## src/rtl/z80_io_mailbox.sv

```systemverilog
// z80_io_mailbox: Z80 I/O-space byte mailbox between the CPU and an external host.
//   clk, reset                    system clock, synchronous active-high reset
//   iorq_n, m1_n, rd_n, wr_n      Z80 bus strobes (interrupt acknowledge is never decoded)
//   addr, wr_data                 Z80 A[7:0] and CPU data out
//   rd_data, doe                  read data and drive-enable for the shared di bus
//   tx_valid, tx_ready, tx_data   TX FIFO stream towards the host
//   rx_valid, rx_ready, rx_data   RX FIFO stream from the host
//   int_n                         active-low interrupt, real only when MAILBOX_INT_EN is defined
// Registers at BASE_ADDR+0..3: DATA, STATUS, CTRL, LEVEL.
module z80_io_mailbox #(
    parameter logic [7:0] BASE_ADDR  = 8'h20,
    parameter int         DEPTH_LOG2 = 3
) (
    input  logic       clk,
    input  logic       reset,
    input  logic       iorq_n,
    input  logic       m1_n,
    input  logic       rd_n,
    input  logic       wr_n,
    input  logic [7:0] addr,
    input  logic [7:0] wr_data,
    output logic [7:0] rd_data,
    output logic       doe,
    output logic       tx_valid,
    input  logic       tx_ready,
    output logic [7:0] tx_data,
    input  logic       rx_valid,
    output logic       rx_ready,
    input  logic [7:0] rx_data,
    output logic       int_n
);
    localparam int W = DEPTH_LOG2 + 1;
    localparam int D = 1 << DEPTH_LOG2;
    logic [7:0] tx_mem [D];
    logic [7:0] rx_mem [D];
    logic [W-1:0] tx_wp, tx_rp, rx_wp, rx_rp, tx_cnt, rx_cnt;
    logic [1:0] off;
    logic [7:0] rx_head, status, level;
    logic acc, acc_q, rd0_q, wr_ev, ctrl_wr, int_en, tx_ovf, rx_udf;
    logic tx_empty, tx_full, rx_empty, rx_full;
    logic tx_push, tx_pop, tx_drop, rx_push, rx_pop_ev, rx_pop;

    function automatic logic [3:0] sat4(input logic [W-1:0] c);
        return (32'(c) > 32'd15) ? 4'hF : 4'(c);
    endfunction

    always_comb begin
        off       = addr[1:0];
        acc       = !iorq_n && m1_n && (addr[7:2] == BASE_ADDR[7:2]) && (!rd_n || !wr_n);
        doe       = acc && !rd_n;
        // Writes act only on the leading clk of an access, so wait states never repeat them.
        wr_ev     = acc && !wr_n && !acc_q;
        ctrl_wr   = wr_ev && off == 2'd2;
        tx_empty  = tx_wp == tx_rp;
        tx_full   = tx_wp[DEPTH_LOG2] != tx_rp[DEPTH_LOG2] &&
                    tx_wp[DEPTH_LOG2-1:0] == tx_rp[DEPTH_LOG2-1:0];
        rx_empty  = rx_wp == rx_rp;
        rx_full   = rx_wp[DEPTH_LOG2] != rx_rp[DEPTH_LOG2] &&
                    rx_wp[DEPTH_LOG2-1:0] == rx_rp[DEPTH_LOG2-1:0];
        tx_cnt    = tx_wp - tx_rp;
        rx_cnt    = rx_wp - rx_rp;
        tx_valid  = !tx_empty;
        tx_data   = tx_mem[tx_rp[DEPTH_LOG2-1:0]];
        rx_ready  = !rx_full;
        tx_pop    = tx_valid && tx_ready;
        // A host pop in the same clk frees the slot, so a push at full still lands.
        tx_push   = wr_ev && off == 2'd0 && (!tx_full || tx_pop);
        tx_drop   = wr_ev && off == 2'd0 && tx_full && !tx_pop;
        rx_push   = rx_valid && rx_ready;
        // DATA reads pop on the trailing clk so rd_data holds for the whole read.
        rx_pop_ev = rd0_q && !acc;
        rx_pop    = rx_pop_ev && !rx_empty;
        rx_head   = rx_empty ? 8'h00 : rx_mem[rx_rp[DEPTH_LOG2-1:0]];
        status    = {int_en, 2'b00, rx_udf, tx_ovf, tx_empty, tx_full, !rx_empty};
        level     = {sat4(rx_cnt), sat4(tx_cnt)};
        rd_data   = !doe ? 8'h00 :
                    off == 2'd0 ? rx_head :
                    off == 2'd1 ? status :
                    off == 2'd2 ? {int_en, 7'b0} : level;
    end

    always_ff @(posedge clk) begin
        if (reset) begin
            acc_q  <= 1'b0;
            rd0_q  <= 1'b0;
            tx_wp  <= '0;
            tx_rp  <= '0;
            rx_wp  <= '0;
            rx_rp  <= '0;
            tx_ovf <= 1'b0;
            rx_udf <= 1'b0;
        end else begin
            acc_q  <= acc;
            rd0_q  <= doe && off == 2'd0;
            tx_wp  <= (ctrl_wr && wr_data[0]) ? '0 : tx_wp + W'(tx_push);
            tx_rp  <= (ctrl_wr && wr_data[0]) ? '0 : tx_rp + W'(tx_pop);
            rx_wp  <= (ctrl_wr && wr_data[1]) ? '0 : rx_wp + W'(rx_push);
            rx_rp  <= (ctrl_wr && wr_data[1]) ? '0 : rx_rp + W'(rx_pop);
            tx_ovf <= (tx_ovf && !(ctrl_wr && wr_data[2])) || tx_drop;
            rx_udf <= (rx_udf && !(ctrl_wr && wr_data[2])) || (rx_pop_ev && rx_empty);
        end
    end

    always_ff @(posedge clk) begin
        if (tx_push)
            tx_mem[tx_wp[DEPTH_LOG2-1:0]] <= wr_data;
        if (rx_push)
            rx_mem[rx_wp[DEPTH_LOG2-1:0]] <= rx_data;
    end

`ifdef MAILBOX_INT_EN
    always_ff @(posedge clk) begin
        if (reset) begin
            int_en <= 1'b0;
            int_n  <= 1'b1;
        end else begin
            if (ctrl_wr)
                int_en <= wr_data[7];
            int_n <= !(int_en && !rx_empty);
        end
    end
`else
    assign int_en = 1'b0;
    assign int_n  = 1'b1;
`endif
endmodule

```

## config.mk

```make
export PLATFORM = ihp-sg13g2
export DESIGN_NAME = z80_io_mailbox
export DESIGN_NICKNAME = d
export VERILOG_FILES = /design/src/rtl/z80_io_mailbox.sv
export SDC_FILE = /design/constraint.sdc
export NUM_CORES = 1
export LEC_CHECK = 0
export BUFFER_PORTS_ARGS = -buffer_cell sg13g2_buf_2
export CAP_MARGIN = 5
export CORE_AREA = 18 18 169 172
export CTS_CLUSTER_SIZE = 6
export DETAILED_ROUTE_END_ITERATION = 8
export DIE_AREA = 0 0 187 190
export MAX_ROUTING_LAYER = Metal4
export PLACE_DENSITY = 0.83
export SLEW_MARGIN = 10
export SYNTH_ARGS = -nofsm -noshare
export SYNTH_HDL_FRONTEND = slang
export SYNTH_SLANG_ARGS = --single-unit
```

## constraint.sdc

```tcl
create_clock -name clk -period 1.7 [get_ports clk]
set_clock_uncertainty 0.05 [all_clocks]
set_input_delay 0 -clock clk [delete_from_list [all_inputs] [get_ports clk]]
set_output_delay 0 -clock clk [all_outputs]
set_load 0.05 [all_outputs]
```

**After elaboration in Yosys (flattened, before gate mapping)**

Memories as Yosys holds them, arrays and structs flattened. A register that Yosys moved wholly into a read port is not among the register bits.
Index checks and enable logic that the tools add are counted.

- Add/sub/neg operators: 6
- Equality and inequality tests: 9
- Multiplexer cells: 11
- Reduce and logical (&&, ||, !) cells: 42

Operators by type and width:

| operator | count |
|---|---|
| 2-to-1 mux 8 bit | 5 |
| logical AND 1 bit | 24 |
| adder 4 x 1 -> 4 bit | 4 |
| zero test 1 bit | 11 |
| equality test 4 bit | 2 |
| subtractor 4 bit | 2 |
| equality test 3 bit | 2 |
| equality test 6 x 4 -> 1 bit, second input constant | 1 |
| 2-to-1 mux 3 bit | 2 |
| logical OR 1 bit | 4 |
| 2-to-1 mux 1 bit | 4 |
| OR reduction 2 bit | 2 |
| equality test 2 x 1 -> 1 bit, second input constant | 1 |
| equality test 2 bit, second input constant | 1 |
| zero test 2 bit | 1 |
| inequality test 1 bit | 2 |

- Bits in registers: 20
- Bits in writable memories: 128
- Input port bits: 32
- Output and inout bits: 20
- Logic and storage cells: 78
- Memories kept: 2

Memory list:

| memory | words | width | rd ports | clocked after Yosys merged registers in | wr ports | RTL line | RTL |
|---|---|---|---|---|---|---|---|
| rx_mem | 8 | 8 | 1 | 1 | 1 | 35 | `logic [7:0] rx_mem [D];` |
| tx_mem | 8 | 8 | 1 | 1 | 1 | 34 | `logic [7:0] tx_mem [D];` |

**Logic depth before layout (Yosys ltp)**

- Depth in word-level cells: 11
- Mapped depth: 9
- Depth with buffers taken out: 6

**Least setup slack after synthesis**

OpenSTA, ideal clock, no wires.

- Kind: register to register
- From: reg rx_rp[2]
- To: mem rx_mem[3][0]
- Setup time: 0.122 ns
- Arrival time: 1.602 ns
- Path slack: -0.075 ns
- Stages on the path, launching flop included: 10
- Path buffers: 3
- Path through: dfrbpq_1 > buf_8 > xnor2_1 > nand4_1 > and2_1 > buf_4 > nand3_1 > nand2b_2 > buf_8 > mux2_1

- Cells in the longest elaborated chain, start to end: 6

Ends and longest elaborated chain:

| what | RTL line | RTL |
|---|---|---|
| from (decl) | 36 | `logic [W-1:0] tx_wp, tx_rp, rx_wp, rx_rp, tx_cnt, rx_cnt;` |
| from (signal assigned) | 98 | `rx_rp <= (ctrl_wr && wr_data[1]) ? '0 : rx_rp + W'(rx_pop);` |
| equality test 3 bit | 59 | `rx_wp[DEPTH_LOG2-1:0] == rx_rp[DEPTH_LOG2-1:0];` |
| logical AND 1 bit | 58 | `rx_full = rx_wp[DEPTH_LOG2] != rx_rp[DEPTH_LOG2] &&` |
| zero test 1 bit | 64 | `rx_ready = !rx_full;` |
| net rx_ready | 28 | `output logic rx_ready,` |
| logical AND 1 bit | 69 | `rx_push = rx_valid && rx_ready;` |
| 2-to-1 mux 1 bit | 107 | `if (rx_push)` |
| 2-to-1 mux 1 bit (implied by the code) | 108 | `rx_mem[rx_wp[DEPTH_LOG2-1:0]] <= rx_data;` |
| to (decl) | 35 |  |

The timed path passes the listed nets, and every way through them passes these cells.

**Final worst setup path**

- From: in rd_n
- To: mem tx_mem[4][4]

- Cells in the longest elaborated chain, start to end: 9

Ends and longest elaborated chain:

| what | RTL line | RTL |
|---|---|---|
| from (decl) | 18 | `input logic rd_n,` |
| zero test 1 bit | 49 | `acc = !iorq_n && m1_n && (addr[7:2] == BASE_ADDR[7:2]) && (!rd_n \|\| !wr_n);` |
| logical OR 1 bit | 49 |  |
| logical AND 1 bit | 49 |  |
| logical AND 1 bit (2 in series) | 52 | `wr_ev = acc && !wr_n && !acc_q;` |
| logical AND 1 bit (2 in series) | 67 | `tx_push = wr_ev && off == 2'd0 && (!tx_full \|\| tx_pop);` |
| 2-to-1 mux 1 bit | 105 | `if (tx_push)` |
| 2-to-1 mux 1 bit (implied by the code) | 106 | `tx_mem[tx_wp[DEPTH_LOG2-1:0]] <= wr_data;` |
| to (decl) | 34 |  |

No other way between the ends.

==> impl_metrics.yaml <==
critical_path:
  critPathLaunchType: "input pin"
  r2r_slack_ns: 0.11
  regToRegEndpoint: "rx_wp[3]"
  timing.critical_path.to_type: "flop"
  critical_path.startpoint: "rd_n"
  number_of_cell_instances_on_the_worst_register_to_register_path: 7
  worst_r2r_startpoint: "rx_wp[1]"
  timing.critical_path.required_ns: 1.90
  endpoint: "tx_mem[4][4]"
  path_max_fanout: 8
  cp_common_cell: "sg13g2_buf_1"
  worst_path_largest_cell_delay_ns: 0.36
  critPathKind: "input pin to flop"
  critPathArrivalTime_ns: 1.86
  slowest_stage: "sg13g2_dlygate4sd3_1"
  crit_path_cell_trace: "dlygate4sd3_1 > buf_2 > and2_1 > nor4_2 > buf_1 > buf_1 > nand3_1 > buf_1 > or3_1 > nor2_1 > buf_4 > mux2_1"
global_route:
  grt_pass1_vias: 5287
  global_route_wire_length_before_repair_um: 37900
  overall_fraction_of_global_route_tracks_in_use_pct: 12.9
  grt_start_max_net_pins: 17
  grt_overflow_total: 0
  initial_antenna_violation_count: 0
timing:
  final.hold.worst_slack_ns: 0.0874
  rsz0062_at_grt: "true"
  hold_viol_final: 0
  timing_max_transition_violations_final: 0
  post-route-period-util_pct: 97.8
  finalWorstSetupSlack_ns: 0.0367
  max_fanout_violation_count: 1
  maxSlewHeadroom_pct: 78.4
  clock.fmax_mhz: 601
  finalSetupViolCount: 0
  finalSetupTns_ns: 0
  timing.final.crit_period_ns: 1.66
  worst-slew-pin-transition_ns: 0.542
yosys:
  ys_seq_elements: 148
  number_of_standard_cells_after_synthesis: 550
  synth_comb_area_leader: "multiplexers"
  synthXorXnorAreaFrac_pct: 3.14
  avgSynthCellArea_um2: 24.4
  post_synth_and_or_nand_nor_area_fraction_pct: 7.09
  mappedNetlistArea_mm2: 0.0134
  post_synth_mux_area_share_pct: 28.6
  synth_compound_gate_area_share_pct: 1.91
  yosysWarnings: 1
  synth-seq-area-share_pct: 54.1
  synth.lib_cells_used.distinct: 31
die:
  die_area_mm2: 0.0355
  design.portCount: 52
  dieWidth_um: 187
  die_h_um: 190
  n_tap_cell: 0
  placementRows: 40
  core_area_mm2: 0.0228
  initial_utilization_pct: 58.9
cells_and_area:
  design.final.nets: 854
  area.growth.synth_to_final_pct: 26.2
  fin_area_mm2: 0.0169
  utilization_pct: 74.3
  antenna_cells: 0
  layout_cell_share_with_drive_strength_beyond_1_pct: 17.1
drt:
  metal4_wirelength_um: 1090
  route.detailed.vias_per_inst: 6.01
  route.detailed.wl_per_inst_um: 29.2
  routedLengthmetal2_um: 14100
  highest-signal-layer: "Metal4"
  finalWirelength_um: 24300
  starting_drt_drc_count: 275
  drt_pre_antenna_iters: 4
  detail_route.drc_violations: 0
  vias: 4998
  metal3WireLength_um: 9110
  ant_nets: 0
placed_design:
  port_buffers: 50
  preCtsSetupSlack_ns: 0.0195
  place.detailed.hpwl_um: 16700
  placed_cell_area_mm2: 0.0147
  gpl.final_weighted_congestion: 0.577
min_path:
  hp-class: "input pin to flop"
  min_path_cells: 6
pwr:
  sequentialPowerShare_pct: 53.4
  internal_power_mw: 8.24
  proportion_of_power_drawn_by_the_clock_network_pct: 41.4
  power.switching_fraction_pct: 16.1
  power_per_cell_area_mw_per_mm2: 580
  power.ir.vdd_worst_uv: 16800
  p_sw_mw: 1.58
  comb_power_share_pct: 5.3
  power_leakage_nw: 505
run:
  maxCapViolCount: 0
clocking:
  clkLatencyLatePin_ns: 0.37
  root_buffer: "sg13g2_buf_8"
  cts.reportedPaths.clkPinSlew_ns: 0.03
  cts_buffers: 49
  h-tree-depth: 5
  cts.sink_count: 148
  cts_tree: "done"
  clock_tree.buffer_depth: 3
outcome:
  failing_checks: "fanout limit"
  run_status: "finished with violations"
-- worst max-delay path, delay by kind of cell --
| kind | cells | cell delay [ns] |
|---|---|---|
| buf+inv | 6 | 1.00 |
| mux | 1 | 0.20 |
| simple gates | 5 | 0.66 |
-- area by class of cell --
type                            instances  area [um^2]
Sequential cell                       148         7250
Multi-Input combinational cell        333         5500
Tie cell                              149         1080
Inverter                                9         54.4
Fill cell                             883         5860
Timing Repair Buffer                  132         1460
Clock inverter                         12         65.3
Clock buffer                           49         1500
-- how the worst min path moves through the flow --
stage            start     end  slack, ns
6_report          wr_n  rx_udf       0.09
5_1_grt          reset  rx_udf       0.14
4_1_cts        addr[7]  rx_udf       0.05
3_5_place_dp     reset  rx_udf       0.12
3_3_place_gp     reset  rx_udf       0.12
2_1_floorplan    reset  rx_udf      0.003
-- layout by cell type (no fill, tap or decap), types with 2 or more instances in the layout --
master,instances
sg13g2_nand3_1,10
sg13g2_inv_1,20
sg13g2_nand4_1,5
sg13g2_xnor2_1,12
sg13g2_buf_1,29
sg13g2_nand2b_1,6
sg13g2_buf_2,60
sg13g2_nand2_1,17
sg13g2_buf_4,12
sg13g2_a21oi_2,4
sg13g2_a22oi_1,7
sg13g2_dlygate4sd3_1,27
sg13g2_nor4_2,3
sg13g2_nor4_1,7
sg13g2_o21ai_1,4
sg13g2_a21o_1,2
sg13g2_nor3_2,3
sg13g2_mux4_1,32
sg13g2_nor2b_2,2
sg13g2_tiehi,149
sg13g2_nor3_1,4
sg13g2_dfrbpq_1,147
sg13g2_nor2b_1,5
sg13g2_and3_1,5
sg13g2_buf_16,16
sg13g2_and2_1,4
sg13g2_a21oi_1,9
sg13g2_mux2_1,144
sg13g2_xor2_1,17
sg13g2_buf_8,37
sg13g2_nor2_1,26
-- power groups by stage --
stage | combinational [mW] | sequential, mW | clock, mW
6_report | 0.519 | 5.24 | 4.06
5_1_grt | 0.566 | 5.26 | 4.25
4_1_cts | 0.504 | 5.24 | 4.08
3_5_place_dp | 0.464 | 5.27 | 0
3_3_place_gp | 0.446 | 5.25 | 0
2_1_floorplan | 0.386 | 5.23 | 0
-- through the flow --
step                      total power [mW]  instances
after floorplan                       5.61        698
after global placement                5.70        736
after detailed placement              5.74        736
after CTS                             9.82        824
after global routing                  10.1        832
final                                 9.82        832
-- synth_stat cells --
cell type	n	share of area, %
sg13g2_a21o_1	2	0.19
sg13g2_a21oi_1	13	0.88
sg13g2_a22oi_1	7	0.57
sg13g2_and2_1	5	0.34
sg13g2_and3_1	5	0.47
sg13g2_buf_1	25	1.4
sg13g2_buf_2	15	1.0
sg13g2_buf_4	13	1.4
sg13g2_buf_8	6	1.1
sg13g2_dfrbpq_1	148	54
sg13g2_inv_1	9	0.37
sg13g2_mux2_1	144	19
sg13g2_mux4_1	32	9.1
sg13g2_nand2_1	17	0.92
sg13g2_nand2b_1	6	0.41
sg13g2_nand2b_2	1	0.11
sg13g2_nand3_1	10	0.68
sg13g2_nand4_1	5	0.41
sg13g2_nor2_1	26	1.4
sg13g2_nor2b_1	7	0.47
sg13g2_nor3_1	4	0.27
sg13g2_nor3_2	3	0.37
sg13g2_nor4_1	8	0.65
sg13g2_nor4_2	2	0.32
sg13g2_o21ai_1	4	0.27
sg13g2_or2_1	1	0.068
sg13g2_or3_1	1	0.095
sg13g2_or4_1	1	0.11
sg13g2_tiehi	1	0.054
sg13g2_xnor2_1	12	1.3
sg13g2_xor2_1	17	1.8
-- sequential cells by signal (all words and copies together) (netlist names) --
name    flops
rx_rp       4
rx_wp       4
acc_q       1
tx_rp       4
rd0_q       1
tx_wp       4
rx_udf      1
tx_mem     64
tx_ovf      1
rx_mem     64
-- timing repair --
| action | CTS | global route |
|---|---|---|
| hold buffers | 27 | 1 |
| pin swaps | 0 | 5 |
| endpoints found under the setup margin | 15 | 65 |
| gates resized for setup | 21 | 23 |
| hold endpoints to repair | 148 | 1 |
| setup buffers | 0 | 8 |
-- cell families (layout without fill, tap and decap cells) --
group / after synthesis / after routing
flops: 148 / 148
buf+inv: 68 / 202
other cells: 1 / 149
compound gates: 26 / 26
xor+xnor: 29 / 29
mux: 176 / 176
simple gates: 102 / 102
-- metal layers --
layer,up-vias,GRT usage (%)
Metal3,162,12.8
Metal4,0,0.295
Metal2,2318,25.6
Metal5,-,-
Metal1,2518,-
Power figures use the tool's default switching activity.
